`src/rtl/pl_rns_pkg.sv`:
```
// ----------------------------------------------------------------------------
// pl_rns_pkg
//   Shared definitions for the RNS multi-cycle execute unit:
//     - mode_e  : operation encodings on the 2-bit mode port
//     - state_e : FSM states of the sequencer in pl_ex_rns_mcu
//     - modulus_of() : extracts one channel's modulus from the packed
//                      MODULI parameter vector
// ----------------------------------------------------------------------------
package pl_rns_pkg;

  // Widest packed MODULI vector the helper accepts
  // (NUM_DOMAINS * (DATA_WID+1) must not exceed this).
  localparam int MOD_VEC_MAX = 64;

  typedef enum logic [1:0] {
    MODE_MUL = 2'b00,  // op1 * op2 mod m
    MODE_MAC = 2'b01,  // acc = (acc + op1 * op2) mod m
    MODE_SQR = 2'b10,  // op1 * op1 mod m
    MODE_CLR = 2'b11   // acc = 0
  } mode_e;

  typedef enum logic [1:0] {
    ST_IDLE = 2'b00,
    ST_LOAD = 2'b01,
    ST_ITER = 2'b10,
    ST_DONE = 2'b11
  } state_e;

  // Channel idx occupies bits [idx*(wid+1) +: wid+1] of the packed vector.
  function automatic int unsigned modulus_of(input logic [MOD_VEC_MAX-1:0] moduli,
                                             input int unsigned          idx,
                                             input int unsigned          wid);
    logic [MOD_VEC_MAX-1:0] shifted;
    shifted = moduli >> (idx * (wid + 1));
    return shifted[31:0] & ((32'd1 << (wid + 1)) - 32'd1);
  endfunction

endpackage

```
`src/rtl/rns_modmul_lane.sv`:
```
// ----------------------------------------------------------------------------
// rns_modmul_lane
//   One residue channel of the RNS execute unit: an MSB-first shift-add
//   modular multiplier plus a modular accumulator. Sequencing comes from the
//   shared FSM in the top level; this lane only holds data.
//
//   Ports
//     clk, reset   rising-edge clock, synchronous active-high reset
//     load         reduce op_a/op_b into a/b and clear the partial product
//     step         one shift-add iteration using bit b[bit_idx]
//     bit_idx      multiplier bit consumed by this step (MSB first)
//     acc_upd      acc <= (acc + p) mod m
//     acc_clr      acc <= 0
//     op_a, op_b   raw operands, each < 2m
//     prod         partial product p (final product after the last step)
//     acc_sum      (acc + p) mod m, the value a MAC commits
// ----------------------------------------------------------------------------
module rns_modmul_lane #(
  parameter int          DATA_WID = 8,
  parameter int unsigned MODULUS  = 256,
  localparam int         IDX_W    = (DATA_WID > 1) ? $clog2(DATA_WID) : 1
) (
  input  logic                clk,
  input  logic                reset,
  input  logic                load,
  input  logic                step,
  input  logic [IDX_W-1:0]    bit_idx,
  input  logic                acc_upd,
  input  logic                acc_clr,
  input  logic [DATA_WID-1:0] op_a,
  input  logic [DATA_WID-1:0] op_b,
  output logic [DATA_WID-1:0] prod,
  output logic [DATA_WID-1:0] acc_sum
);

  localparam logic [DATA_WID:0] M = MODULUS[DATA_WID:0];

  // Any x < 2m reduces with a single conditional subtract. When m = 2^DATA_WID
  // the subtract only ever drops the carry bit, i.e. plain wrap-around.
  function automatic logic [DATA_WID-1:0] cond_sub(input logic [DATA_WID:0] x);
    return DATA_WID'((x >= M) ? x - M : x);
  endfunction

  logic [DATA_WID-1:0] a_q, b_q, p_q, acc_q;
  logic [DATA_WID-1:0] red_a, red_b, dbl, stepped, p_next;

  assign red_a   = cond_sub({1'b0, op_a});
  assign red_b   = cond_sub({1'b0, op_b});
  assign dbl     = cond_sub({p_q, 1'b0});
  assign stepped = cond_sub({1'b0, dbl} + {1'b0, a_q});
  assign p_next  = b_q[bit_idx] ? stepped : dbl;
  assign acc_sum = cond_sub({1'b0, acc_q} + {1'b0, p_q});
  assign prod    = p_q;

  // NOTE: these are a handful of flops, not a RAM, so every one of them is
  // reset; a clean start state costs nothing and keeps X out of the results.
  always_ff @(posedge clk) begin
    if (reset) begin
      a_q   <= '0;
      b_q   <= '0;
      p_q   <= '0;
      acc_q <= '0;
    end else begin
      if (load) begin
        a_q <= red_a;
        b_q <= red_b;
        p_q <= '0;
      end else if (step) begin
        p_q <= p_next;
      end

      if (acc_clr) begin
        acc_q <= '0;
      end else if (acc_upd) begin
        acc_q <= acc_sum;
      end
    end
  end

endmodule

```
`src/rtl/pl_ex_rns_mcu.sv`:
```
// ----------------------------------------------------------------------------
// pl_ex_rns_mcu
//   Multi-cycle RNS execute unit beside the single-cycle EX ALUs. Runs modular
//   MUL / MAC / SQR / CLRACC on all NUM_DOMAINS residue channels in lock-step
//   under one FSM: IDLE -> LOAD -> ITER (DATA_WID steps) -> DONE -> IDLE,
//   with CLRACC going IDLE -> DONE directly.
//
//   Ports
//     clk, reset   rising-edge clock, synchronous active-high reset
//     start        request, accepted only while ready
//     mode         00 MUL, 01 MAC, 10 SQR, 11 CLRACC
//     op1, op2     packed residues {.., ch1, ch0}, ch0 in the LSBs
//     dest_in      destination tag captured at accept
//     flush        abort the in-flight op (branch taken in EX)
//     ready        high in IDLE only
//     busy         ~ready, stalls IF/ID/EX
//     done         one-cycle result-valid pulse
//     result       per-channel residues, held until the next done
//     dest_out     tag of the op that raised done, held with result
// ----------------------------------------------------------------------------
module pl_ex_rns_mcu
  import pl_rns_pkg::*;
#(
  parameter int                                      NUM_DOMAINS = 2,
  parameter int                                      DATA_WID    = 8,
  parameter logic [NUM_DOMAINS*(DATA_WID+1)-1:0]     MODULI      = {9'd256, 9'd129},
  parameter int                                      DEST_WID    = 4
) (
  input  logic                            clk,
  input  logic                            reset,
  input  logic                            start,
  input  logic [1:0]                      mode,
  input  logic [NUM_DOMAINS*DATA_WID-1:0] op1,
  input  logic [NUM_DOMAINS*DATA_WID-1:0] op2,
  input  logic [DEST_WID-1:0]             dest_in,
  input  logic                            flush,
  output logic                            ready,
  output logic                            busy,
  output logic                            done,
  output logic [NUM_DOMAINS*DATA_WID-1:0] result,
  output logic [DEST_WID-1:0]             dest_out
);

  localparam int VEC_W = NUM_DOMAINS * DATA_WID;
  localparam int CNT_W = (DATA_WID > 1) ? $clog2(DATA_WID) : 1;

  state_e              state_q;
  mode_e               mode_q;
  logic [CNT_W-1:0]    cnt_q;
  logic [DEST_WID-1:0] dest_q;
  logic [VEC_W-1:0]    op1_q, op2_q;

  logic [VEC_W-1:0]    op_b_sel;
  logic [VEC_W-1:0]    prod_all, acc_sum_all;
  logic [VEC_W-1:0]    res_next;
  logic                lane_load, lane_step, acc_upd, acc_clr;
  logic                commit;

  assign ready = (state_q == ST_IDLE);
  assign busy  = ~ready;

  // A DONE cycle that coincides with flush is discarded: no pulse, no
  // result/tag update, no accumulator write.
  assign commit    = (state_q == ST_DONE) && !flush;
  assign lane_load = (state_q == ST_LOAD);
  assign lane_step = (state_q == ST_ITER);
  assign acc_upd   = commit && (mode_q == MODE_MAC);
  assign acc_clr   = commit && (mode_q == MODE_CLR);
  assign op_b_sel  = (mode_q == MODE_SQR) ? op1_q : op2_q;

  for (genvar i = 0; i < NUM_DOMAINS; i++) begin : g_lane
    rns_modmul_lane #(
      .DATA_WID (DATA_WID),
      .MODULUS  (modulus_of(MOD_VEC_MAX'(MODULI), i, DATA_WID))
    ) u_lane (
      .clk     (clk),
      .reset   (reset),
      .load    (lane_load),
      .step    (lane_step),
      .bit_idx (cnt_q),
      .acc_upd (acc_upd),
      .acc_clr (acc_clr),
      .op_a    (op1_q[i*DATA_WID +: DATA_WID]),
      .op_b    (op_b_sel[i*DATA_WID +: DATA_WID]),
      .prod    (prod_all[i*DATA_WID +: DATA_WID]),
      .acc_sum (acc_sum_all[i*DATA_WID +: DATA_WID])
    );
  end

  // NOTE: res_next gets a full default before the case so that no path
  // leaves it unassigned, which would otherwise infer a latch.
  always_comb begin
    res_next = '0;
    case (mode_q)
      MODE_MAC: res_next = acc_sum_all;
      MODE_CLR: res_next = '0;
      default:  res_next = prod_all;
    endcase
  end

  // NOTE: sequential state uses non-blocking assignments only, so every
  // register samples the pre-edge values regardless of statement order.
  always_ff @(posedge clk) begin
    if (reset) begin
      state_q  <= ST_IDLE;
      mode_q   <= MODE_MUL;
      cnt_q    <= '0;
      dest_q   <= '0;
      op1_q    <= '0;
      op2_q    <= '0;
      done     <= 1'b0;
      result   <= '0;
      dest_out <= '0;
    end else begin
      done <= 1'b0;
      case (state_q)
        ST_IDLE: begin
          // flush with start in IDLE squashes the request.
          if (start && !flush) begin
            mode_q  <= mode_e'(mode);
            dest_q  <= dest_in;
            op1_q   <= op1;
            op2_q   <= op2;
            state_q <= (mode_e'(mode) == MODE_CLR) ? ST_DONE : ST_LOAD;
          end
        end

        ST_LOAD: begin
          if (flush) begin
            state_q <= ST_IDLE;
          end else begin
            cnt_q   <= CNT_W'(DATA_WID - 1);
            state_q <= ST_ITER;
          end
        end

        ST_ITER: begin
          // The lanes step on every ITER cycle, including the cnt_q == 0 one.
          if (flush) begin
            state_q <= ST_IDLE;
          end else if (cnt_q == '0) begin
            state_q <= ST_DONE;
          end else begin
            cnt_q <= cnt_q - 1'b1;
          end
        end

        ST_DONE: begin
          state_q <= ST_IDLE;
          if (commit) begin
            done     <= 1'b1;
            result   <= res_next;
            dest_out <= dest_q;
          end
        end

        default: state_q <= ST_IDLE;
      endcase
    end
  end

endmodule
```
`config.mk`:
```
export PLATFORM = ihp-sg13g2
export DESIGN_NAME = pl_ex_rns_mcu
export DESIGN_NICKNAME = d
export VERILOG_FILES = /design/src/rtl/pl_rns_pkg.sv /design/src/rtl/rns_modmul_lane.sv /design/src/rtl/pl_ex_rns_mcu.sv
export SDC_FILE = /design/constraint.sdc
export NUM_CORES = 1
export LEC_CHECK = 0
export ABC_CLOCK_PERIOD_IN_PS = 4400
export BUFFER_PORTS_ARGS = -buffer_cell sg13g2_buf_2
export CAP_MARGIN = 40
export CELL_PAD_IN_SITES_DETAIL_PLACEMENT = 0
export CELL_PAD_IN_SITES_GLOBAL_PLACEMENT = 1
export CORE_MARGIN = 25
export CORE_UTILIZATION = 40
export DETAILED_ROUTE_END_ITERATION = 8
export PLACE_DENSITY_LB_ADDON = 0.1
export SLEW_MARGIN = 40
export SYNTH_ARGS = -nofsm -noshare
export SYNTH_HDL_FRONTEND = slang
export SYNTH_HIERARCHICAL = 1
export SYNTH_SLANG_ARGS = --single-unit
```
`constraint.sdc`:
```
create_clock -name clk -period 4.4 [get_ports clk]
set_input_delay 0.66 -clock clk [delete_from_list [all_inputs] [get_ports clk]]
set_output_delay 0.66 -clock clk [all_outputs]
set_load 0.02 [all_outputs]
```
==> results of run 1 <==
[critical path: cells and delay by family (launching register included)]
family | cells | cell delay, ns
AND/OR/NAND/NOR | 7 | 0.95
AO/OA/AOI/OAI | 4 | 0.84
buffers and inverters | 2 | 0.33
XOR/XNOR | 2 | 0.33
flip-flops | 1 | 0.22
multiplexers | 1 | 0.18
[area by class of cell]
type / instances / area share [%]
Multi-Input combinational cell: 844 / 46.3
Clock buffer: 49 / 7.87
Sequential cell: 128 / 32.8
Inverter: 50 / 1.46
Timing Repair Buffer: 160 / 6.69
Tie cell: 128 / 4.86
[layer usage]
metal	share of wire, %	GRT usage (%)	wire (um)
Metal2	52	15.8	16800
Metal3	46	11.1	14800
Metal5	0	0	0
Metal4	1.3	0.0265	401
[kinds of logic after synthesis]
| family | Yosys count | share of synthesized area (%) |
|---|---|---|
| and+or+nand+nor | 446 | 24.2 |
| AOI/OAI and AO/OA | 278 | 17.0 |
| buffers and inverters | 148 | 8.54 |
| DFF | 128 | 37.9 |
| xor gates and xnor gates | 66 | 5.79 |
| muxes | 54 | 6.44 |
| other | 3 | 0.132 |
[synth_stat cells, types with 30 or more instances]
cell / count / share of area, %
a21o_1: 37 / 2.8
a21oi_1: 108 / 5.9
and2_1: 30 / 1.6
buf_1: 42 / 1.8
dfrbpq_1: 128 / 38
inv_1: 48 / 1.6
mux2_1: 47 / 5.2
nand2_1: 83 / 3.6
nand2b_1: 41 / 2.2
nand3_1: 68 / 3.7
nor2_1: 78 / 3.4
nor2b_1: 39 / 2.1
o21ai_1: 97 / 5.3
xnor2_1: 44 / 3.9
[stage by stage]
step,worst slack (ns),utilization [%],power (mW)
global route,1.18,47.1,3.51
finish,1.42,47.1,3.39
global placement,1.52,43.4,1.88
detailed placement,1.49,43.4,1.88
CTS,1.48,47.1,3.41
floorplan,1.99,-,1.83
[registers in the layout, summed over array words and instances, names as in the netlist, 3 cells and up]
name	cells
op2_q	16
g_lane.u_lane/a_q	16
g_lane.u_lane/prod	16
dest_out	4
g_lane.u_lane/b_q	16
result	16
cnt_q	3
op1_q	16
g_lane.u_lane/acc_q	16
dest_q	4
[cells in the final DEF, fill, tap and decap left out, types with 23 or more instances in the layout]
master	count
dfrbpq_1	128
a21oi_1	108
o21ai_1	97
nand2b_1	41
nor2b_1	39
buf_1	96
buf_2	64
xnor2_1	44
and2_1	30
inv_1	48
nand2_1	83
buf_8	33
nor2_1	78
a21o_1	37
mux2_1	47
nand3_1	68
nor4_1	23
tiehi	128
[power groups by stage]
| stage | sequential (mW) | clock (mW) | combinational, mW |
|---|---|---|---|
| after floorplan | 1.64 | 0 | 0.193 |
| after global placement | 1.65 | 0 | 0.229 |
| after detailed placement | 1.65 | 0 | 0.229 |
| after CTS | 1.64 | 1.54 | 0.230 |
| after global routing | 1.64 | 1.61 | 0.259 |
| final | 1.64 | 1.52 | 0.231 |
[path summary, 6_finish.rpt]
check             cells past startpoint  slack, ns                                     to                                  start
hold / removal                        2       0.30   g_lane[1].u_lane/b_q[7]$_SDFFE_PP0P_   g_lane[1].u_lane/b_q[7]$_SDFFE_PP0P_
setup reg to reg                     16       1.42  g_lane[0].u_lane/prod[5]$_SDFFE_PP0P_  g_lane[0].u_lane/prod[0]$_SDFFE_PP0P_
hold reg to reg                       2       0.30   g_lane[1].u_lane/b_q[7]$_SDFFE_PP0P_   g_lane[1].u_lane/b_q[7]$_SDFFE_PP0P_
setup / recovery                     16       1.42  g_lane[0].u_lane/prod[5]$_SDFFE_PP0P_  g_lane[0].u_lane/prod[0]$_SDFFE_PP0P_
==> results.py, run 1 <==
metrics = {
    "sta": {
        "max_clock_freq_mhz": 336,
        "skew_ns": 0.00787,
        "setup_viol": 0,
        "hold_viol_final": 0,
        "tightest_slew_ns": 0.340,
        "rsz0062_at_grt": "false",
        "worst_slew_margin_rel_pct": 86.4,
        "period_share_pct": 67.7,
        "final.min_clock_period_ns": 2.98,
        "drv_fanout": 1,
        "hold_slack_ns": 0.304,
        "fin_tns_setup_ns": 0,
        "slew_violations": 0,
    },
    "placement": {
        "gp_routability_congestion": 0.496,
        "dp_cells": 1310,
        "dp_hpwl_um": 25000,
        "post_dp_cell_area_um2": 17600,
        "portBuffers": 64,
    },
    "setup_path": {
        "critPathMaxStageDelay_ns": 0.31,
        "endpoint_kind": "flop",
        "cp_slowest_cell": "a221oi_1",
        "worstPathMaxFanout": 8,
        "criticalPathCategory": "flop to flop",
        "worstSetupStartpointType": "flop",
        "critPathArrivalTime_ns": 3.23,
        "cp.required_ns": 4.65,
        "crit_chain": "buf_1 -> nor3_2 -> nand3_1 -> a22oi_1 -> xnor2_1 -> and3_1 -> o21ai_1 -> a221oi_1 -> nand3_1 -> buf_1 -> and3_2 -> a221oi_1 -> nor4_2 -> xnor2_1 -> mux2_1 -> nand2_1",
    },
    "pwr": {
        "swShare_pct": 17.8,
        "pwr-share-seq_pct": 48.4,
        "p_int_mw": 2.78,
        "p_per_area_nw_per_um2": 177,
        "pwr-share-comb_pct": 6.8,
        "clock_power_share_pct": 44.8,
        "power_leakage_nw": 1420,
        "switchingPower_mw": 0.604,
        "ir_worst_vdd_mv": 3.59,
    },
    "die": {
        "die_w_um": 253,
        "core-area_um2": 40600,
        "die_area_um2": 64200,
        "die-height_um": 253,
        "rows": 53,
        "pin_count": 65,
        "initial_core_util_pct": 40.8,
        "tap_cells": 0,
    },
    "clock_tree": {
        "clock-root-buffer": "buf_8",
        "cts_tree": "done",
        "path_clk_slew_ns": 0.02,
        "cts_setup_buffers": 0,
        "cts_resized": 0,
        "cts.sinks": 128,
        "cts_hold_buf": 0,
        "cts_htree_levels": 5,
        "cts_buffers": 49,
        "clk_latency_ns": 0.37,
        "cts_max_path_buffers": 3,
    },
    "global_routing": {
        "overflow": 0,
        "grt_pass1_vias": 8258,
        "antenna_found_initial": 0,
        "grt_max_degree": 17,
        "grt_pass1_wl_um": 51500,
        "grt_usage_pct": 6.60,
    },
    "finish": {
        "layout-drive-gt1-share_pct": 10.0,
        "area_growth_pct": 15.4,
        "stdcell_area_um2": 19100,
        "ff_latch_area_um2": 6270,
        "multiInputGateArea_um2": 8840,
        "diodes": 0,
        "nFillCells": 2497,
        "final_net_count": 1403,
        "layoutNonFillerInstCount": 1359,
    },
    "logic_synthesis": {
        "syn_area_um2": 16500,
        "seq_area_frac_synth_pct": 37.9,
        "ys_types": 42,
        "ys_warn_count": 5,
        "syn_avg_cell_area_um2": 14.7,
        "synth-seq-cells": 128,
        "synth_flop_cell": "dfrbpq_1",
        "synthCells": 1123,
    },
    "detailed_routing": {
        "drt-wirelength-per-cell_um": 23.6,
        "routed_wl_um": 32000,
        "via_count": 7918,
        "avgViaCountPerCell": 5.83,
        "drtIter0Drc": 400,
        "drtAntennaViolNets": 0,
        "drc": 0,
        "dr.pass1.iters": 4,
    },
    "run_status": {
        "violations": "max-fanout violations",
        "status": "finished, violations left",
    },
    "worst_hold_path": {
        "hp-class": "flop to flop",
    },
    "job": {
        "max_cap_viol_count": 0,
    },
}
No activity file was read; power rests on OpenSTA's default activity.
==> run 2, diff against run 1 <==
--- a/config.mk
+++ b/config.mk
@@ -5,7 +5,7 @@
 export SDC_FILE = /design/constraint.sdc
 export NUM_CORES = 1
 export LEC_CHECK = 0
-export ABC_CLOCK_PERIOD_IN_PS = 4400
+export ABC_CLOCK_PERIOD_IN_PS = 2600
 export BUFFER_PORTS_ARGS = -buffer_cell sg13g2_buf_2
 export CAP_MARGIN = 40
 export CELL_PAD_IN_SITES_DETAIL_PLACEMENT = 0
==> constraint.sdc (replaced) <==
create_clock -name clk -period 2.6 [get_ports clk]
set_input_delay 0.39 -clock clk [delete_from_list [all_inputs] [get_ports clk]]
set_output_delay 0.39 -clock clk [all_outputs]
set_load 0.02 [all_outputs]
==> results.py, run 2 (same netlist as run 1, synthesis figures left out) <==
metrics = {
    "run_status": {
        "status": "finished, violations left",
        "violations": "max-fanout violations",
    },
    "die": {
        "core-area_um2": 40600,
        "die-height_um": 253,
        "rows": 53,
        "die_w_um": 253,
        "die_area_um2": 64200,
        "tap_cells": 0,
        "initial_core_util_pct": 40.8,
        "pin_count": 65,
    },
    "job": {
        "max_cap_viol_count": 0,
    },
    "pwr": {
        "swShare_pct": 17.9,
        "pwr-share-comb_pct": 7.3,
        "switchingPower_mw": 1.03,
        "pwr-share-seq_pct": 48.1,
        "p_int_mw": 4.73,
        "p_per_area_nw_per_um2": 295,
        "ir_worst_vdd_mv": 11.2,
        "clock_power_share_pct": 44.6,
        "p_total_mw": 5.77,
        "power_leakage_nw": 1400,
    },
    "sta": {
        "drv_fanout": 1,
        "fin_tns_setup_ns": 0,
        "skew_ns": 0.0196,
        "worst_slew_margin_rel_pct": 85.3,
        "tightest_slew_ns": 0.369,
        "fin_ws_ns": 0.124,
        "period_share_pct": 95.2,
        "hold_viol_final": 0,
        "slew_violations": 0,
        "max_clock_freq_mhz": 404,
        "setup_viol": 0,
        "final.min_clock_period_ns": 2.48,
        "hold_slack_ns": 0.183,
    },
    "global_routing": {
        "grt_util_metal4_pct": 0.00663,
        "antenna_found_initial": 0,
        "grtUsagemetal3_pct": 11.0,
        "top_usage_layer": "Metal2",
        "grt_pass1_wl_um": 51500,
        "grt_pass1_vias": 8320,
        "grt_use_metal2_pct": 16.0,
        "grt_max_degree": 17,
        "overflow": 0,
        "grt_usage_pct": 6.61,
    },
    "detailed_routing": {
        "routed_wl_um": 32500,
        "drtAntennaViolNets": 0,
        "drc": 0,
        "avgViaCountPerCell": 5.74,
        "drt-wirelength-per-cell_um": 23.1,
        "drtIter0Drc": 436,
        "via_count": 8093,
        "dr.pass1.iters": 4,
    },
    "clock_tree": {
        "cts.sinks": 128,
        "cts_hold_buf": 0,
        "cts_tree": "done",
        "cts_htree_levels": 5,
        "cts_max_path_buffers": 3,
        "path_clk_slew_ns": 0.03,
        "clock-root-buffer": "buf_8",
        "clk_latency_ns": 0.38,
        "cts_buffers": 49,
    },
    "placement": {
        "portBuffers": 64,
        "gp_routability_congestion": 0.496,
        "dp_hpwl_um": 25600,
        "dp_slack_ns": -0.0595,
        "post_dp_cell_area_um2": 17800,
        "dp_cells": 1339,
    },
    "setup_path": {
        "worstSetupStartpointType": "flop",
        "cp.required_ns": 2.85,
        "critPathArrivalTime_ns": 2.72,
        "worstPathMaxFanout": 8,
        "r2r_cells": 17,
        "endpoint_kind": "flop",
        "criticalPathCategory": "flop to flop",
    },
    "finish": {
        "layout-drive-gt1-share_pct": 12.1,
        "layoutNonFillerInstCount": 1410,
        "final_common_cell": "buf_1",
        "stdcell_area_um2": 19600,
        "nFillCells": 2492,
        "final_cell_mix": "buf_1, tiehi, dfrbpq_1, a21oi_1, o21ai_1",
        "post-route-util_pct": 48.3,
        "area_growth_pct": 18.4,
        "diodes": 0,
        "final_net_count": 1454,
    },
    "worst_hold_path": {
        "hp-class": "primary input to flop",
        "hold_depth": 3,
    },
}
run 2: cell types whose count changed in the layout (fill, tap and decap cells not counted), moves of 2 or more:
cell | previous run | this run
buf_1 | 96 | 130
buf_2 | 64 | 78
dfrbpq_1 | 128 | 122
dfrbpq_2 | 0 | 6
a21oi_1 | 108 | 105
a21oi_2 | 2 | 5
buf_4 | 0 | 3
a21o_1 | 37 | 35
a21o_2 | 0 | 2
nor4_1 | 23 | 21
nor4_2 | 3 | 5
run 2: final timing paths:
path / from / to / slack (ns)
max: g_lane[0].u_lane/prod[0]$_SDFFE_PP0P_ / g_lane[0].u_lane/prod[5]$_SDFFE_PP0P_ / 0.12
min: op1[1] / op1_q[1]$_SDFFE_PP0P_ / 0.18
max reg2reg: g_lane[0].u_lane/prod[0]$_SDFFE_PP0P_ / g_lane[0].u_lane/prod[5]$_SDFFE_PP0P_ / 0.12
min reg2reg: state_q[0]$_SDFFE_PP0P_ / state_q[0]$_SDFFE_PP0P_ / 0.30
run 2: per-layer routing:
layer	routed length, um	part of all wire (%)
Metal3	14700	45
Metal4	394	1.2
Metal5	0	0
Metal2	17400	54
run 2: cell type report:
class / count / area, um2 / share of cell area [%]
flip-flops and latches: 128 / 6280 / 32.1
repair buffers: 211 / 1690 / 8.65
clock buffers: 49 / 1500 / 7.68
multi-input cells: 844 / 8900 / 45.4
tie cells: 128 / 929 / 4.74
inverters: 50 / 281 / 1.44
run 2: power by group through the flow:
stage,sequential [mW],clock (mW),combinational [mW]
after global placement,2.79,0,0.399
after detailed placement,2.79,0,0.401
after CTS,2.77,2.61,0.404
after global routing,2.78,2.71,0.473
after floorplan,2.78,0,0.326
final,2.77,2.57,0.424
run 2: timing repair:
action | in CTS | in global routing
endpoints found under the setup margin | 6 | 13
resized for setup | 1 | 27
pin swaps | 2 | 21
setup buffers | 2 | 20
cloned | 0 | 0
run 2: worst max-delay path, stage by stage, from the launching register on:
cell and delay (ns):
dfrbpq_2 0.23, nor3_2 0.15, nand3_1 0.14, a22oi_1 0.16, xnor2_1 0.13, buf_2 0.12
nor3_1 0.04, o21ai_1 0.16, buf_1 0.14, a221oi_1 0.09, a221oi_1 0.12, buf_2 0.13
and4_1 0.16, a221oi_1 0.09, nor4_2 0.19, xnor2_1 0.13, mux2_1 0.18, nand2_1 0.03
==> run 3, diff against run 2 <==
==> constraint.sdc (replaced) <==
create_clock -name clk -period 2.6 [get_ports clk]
set_input_delay 0.52 -clock clk [delete_from_list [all_inputs] [get_ports clk]]
set_output_delay 0.52 -clock clk [all_outputs]
set_load 0.02 [all_outputs]
==> results.py, run 3 (same netlist as run 1, synthesis figures left out) <==
metrics = {
    "detailed_routing": {
        "routed_wl_um": 32800,
        "drt-wirelength-per-cell_um": 23.1,
        "drc": 0,
        "avgViaCountPerCell": 5.70,
        "dr.pass1.iters": 4,
        "drtIter0Drc": 396,
        "drtAntennaViolNets": 0,
        "via_count": 8079,
    },
    "die": {
        "die-height_um": 253,
        "pin_count": 65,
        "die_w_um": 253,
        "die_area_um2": 64200,
        "core-area_um2": 40600,
        "tap_cells": 0,
        "initial_core_util_pct": 40.8,
        "rows": 53,
    },
    "global_routing": {
        "grt_pass1_wl_um": 52300,
        "antenna_found_initial": 0,
        "grt_pass1_vias": 8390,
        "grt_max_degree": 17,
        "grt_usage_pct": 6.69,
        "overflow": 0,
    },
    "sta": {
        "final.min_clock_period_ns": 2.51,
        "worst_slew_margin_rel_pct": 84.0,
        "rsz0062_at_grt": "true",
        "period_share_pct": 96.4,
        "max_clock_freq_mhz": 399,
        "tightest_slew_ns": 0.401,
        "fin_ws_ns": 0.0937,
        "skew_ns": 0.00626,
        "drv_fanout": 1,
        "hold_viol_final": 0,
        "slew_violations": 0,
        "setup_viol": 0,
    },
    "placement": {
        "portBuffers": 64,
        "dp_hpwl_um": 26000,
        "dp_cells": 1344,
        "post_dp_cell_area_um2": 17900,
        "dp_slack_ns": -0.107,
        "gp_routability_congestion": 0.499,
    },
    "setup_path": {
        "reg2reg_slack_ns": 0.09,
        "r2r_cells": 17,
        "criticalPathCategory": "flop to flop",
        "crit_start": "g_lane[0].u_lane/prod[2]$_SDFFE_PP0P_",
        "worstPathMaxFanout": 7,
        "worstSetupStartpointType": "flop",
        "endpoint_kind": "flop",
        "critPathArrivalTime_ns": 2.76,
        "rr_startpoint": "g_lane[0].u_lane/prod[2]$_SDFFE_PP0P_",
        "cp.required_ns": 2.85,
    },
    "clock_tree": {
        "cts_buffers": 49,
        "clk_latency_ns": 0.37,
        "cts_tree": "done",
        "cts_htree_levels": 5,
        "cts_max_path_buffers": 3,
        "cts.sinks": 128,
        "clock-root-buffer": "buf_8",
        "path_clk_slew_ns": 0.03,
    },
    "worst_hold_path": {
        "hold_depth": 2,
        "hp-class": "flop to flop",
        "min_from": "g_lane[1].u_lane/a_q[5]$_SDFFE_PP0P_",
    },
    "job": {
        "max_cap_viol_count": 0,
    },
    "pwr": {
        "p_total_mw": 5.76,
        "p_per_area_nw_per_um2": 293,
        "power_leakage_nw": 1380,
        "ir_worst_vdd_mv": 4.93,
    },
    "finish": {
        "stdcell_area_um2": 19700,
        "final_cell_mix": "buf_1, tiehi, dfrbpq_1, a21oi_1, o21ai_1",
        "layoutNonFillerInstCount": 1418,
        "layout-drive-gt1-share_pct": 12.3,
        "final_net_count": 1462,
        "final_common_cell": "buf_1",
        "diodes": 0,
        "post-route-util_pct": 48.4,
        "nFillCells": 2531,
        "area_growth_pct": 18.8,
    },
    "run_status": {
        "status": "finished, violations left",
        "violations": "max-fanout violations",
    },
}
run 3: per-layer routing:
layer	track usage, %	wire [um]	vias to the layer above
Metal5	0	4	-
Metal4	0	216	2
Metal3	11.1	14900	59
Metal2	16.2	17700	3576
Metal1	-	-	4442
run 3: what timing repair did:
| action | in CTS | in global routing |
|---|---|---|
| setup endpoints to repair | 5 | 12 |
| endpoints found under the hold margin | 0 | 0 |
| hold buffers | 0 | 0 |
| pin swaps | 2 | 30 |
| gates resized for setup | 0 | 33 |
| setup buffers | 3 | 22 |
run 3: cell type report:
class | count | area (um2) | share of cell area [%]
multi-input combinational | 844 | 8880 | 45.2
sequential | 128 | 6290 | 32.0
timing repair buffer | 219 | 1780 | 9.06
clock buffer | 49 | 1500 | 7.65
tie | 128 | 929 | 4.73
inverter | 50 | 281 | 1.43
run 3: stage by stage:
step                      setup TNS (ns)  hold WS, ns
after CTS                              0        0.291
final                                  0        0.299
after floorplan                        0        0.278
after global routing              -0.139        0.294
after global placement           -0.0304        0.297
after detailed placement          -0.125        0.297
run 3: power breakdown:
part	internal, mW	switching [mW]
clock network	1.82	0.742
logic	0.178	0.247
registers	2.74	0.0378
run 3: critical path, stage by stage (launching register included):
cell and delay (ns):
dfrbpq_2 0.21, nor3_2 0.14, nand3_1 0.14, a22oi_1 0.18, xnor2_1 0.14, buf_2 0.12, and3_1 0.13, o21ai_1 0.10
buf_1 0.09, a221oi_1 0.18, nand3_1 0.14, buf_2 0.13, and3_2 0.11, a221oi_1 0.17, nor4_2 0.10, xnor2_1 0.10
mux2_1 0.18, nand2_1 0.03
run 3: path summary, 6_finish.rpt:
path                                                         endpoint
worst min register to register   g_lane[1].u_lane/a_q[5]$_SDFFE_PP0P_
worst max-delay path            g_lane[0].u_lane/prod[5]$_SDFFE_PP0P_
worst max register to register  g_lane[0].u_lane/prod[5]$_SDFFE_PP0P_
worst min-delay path             g_lane[1].u_lane/a_q[5]$_SDFFE_PP0P_
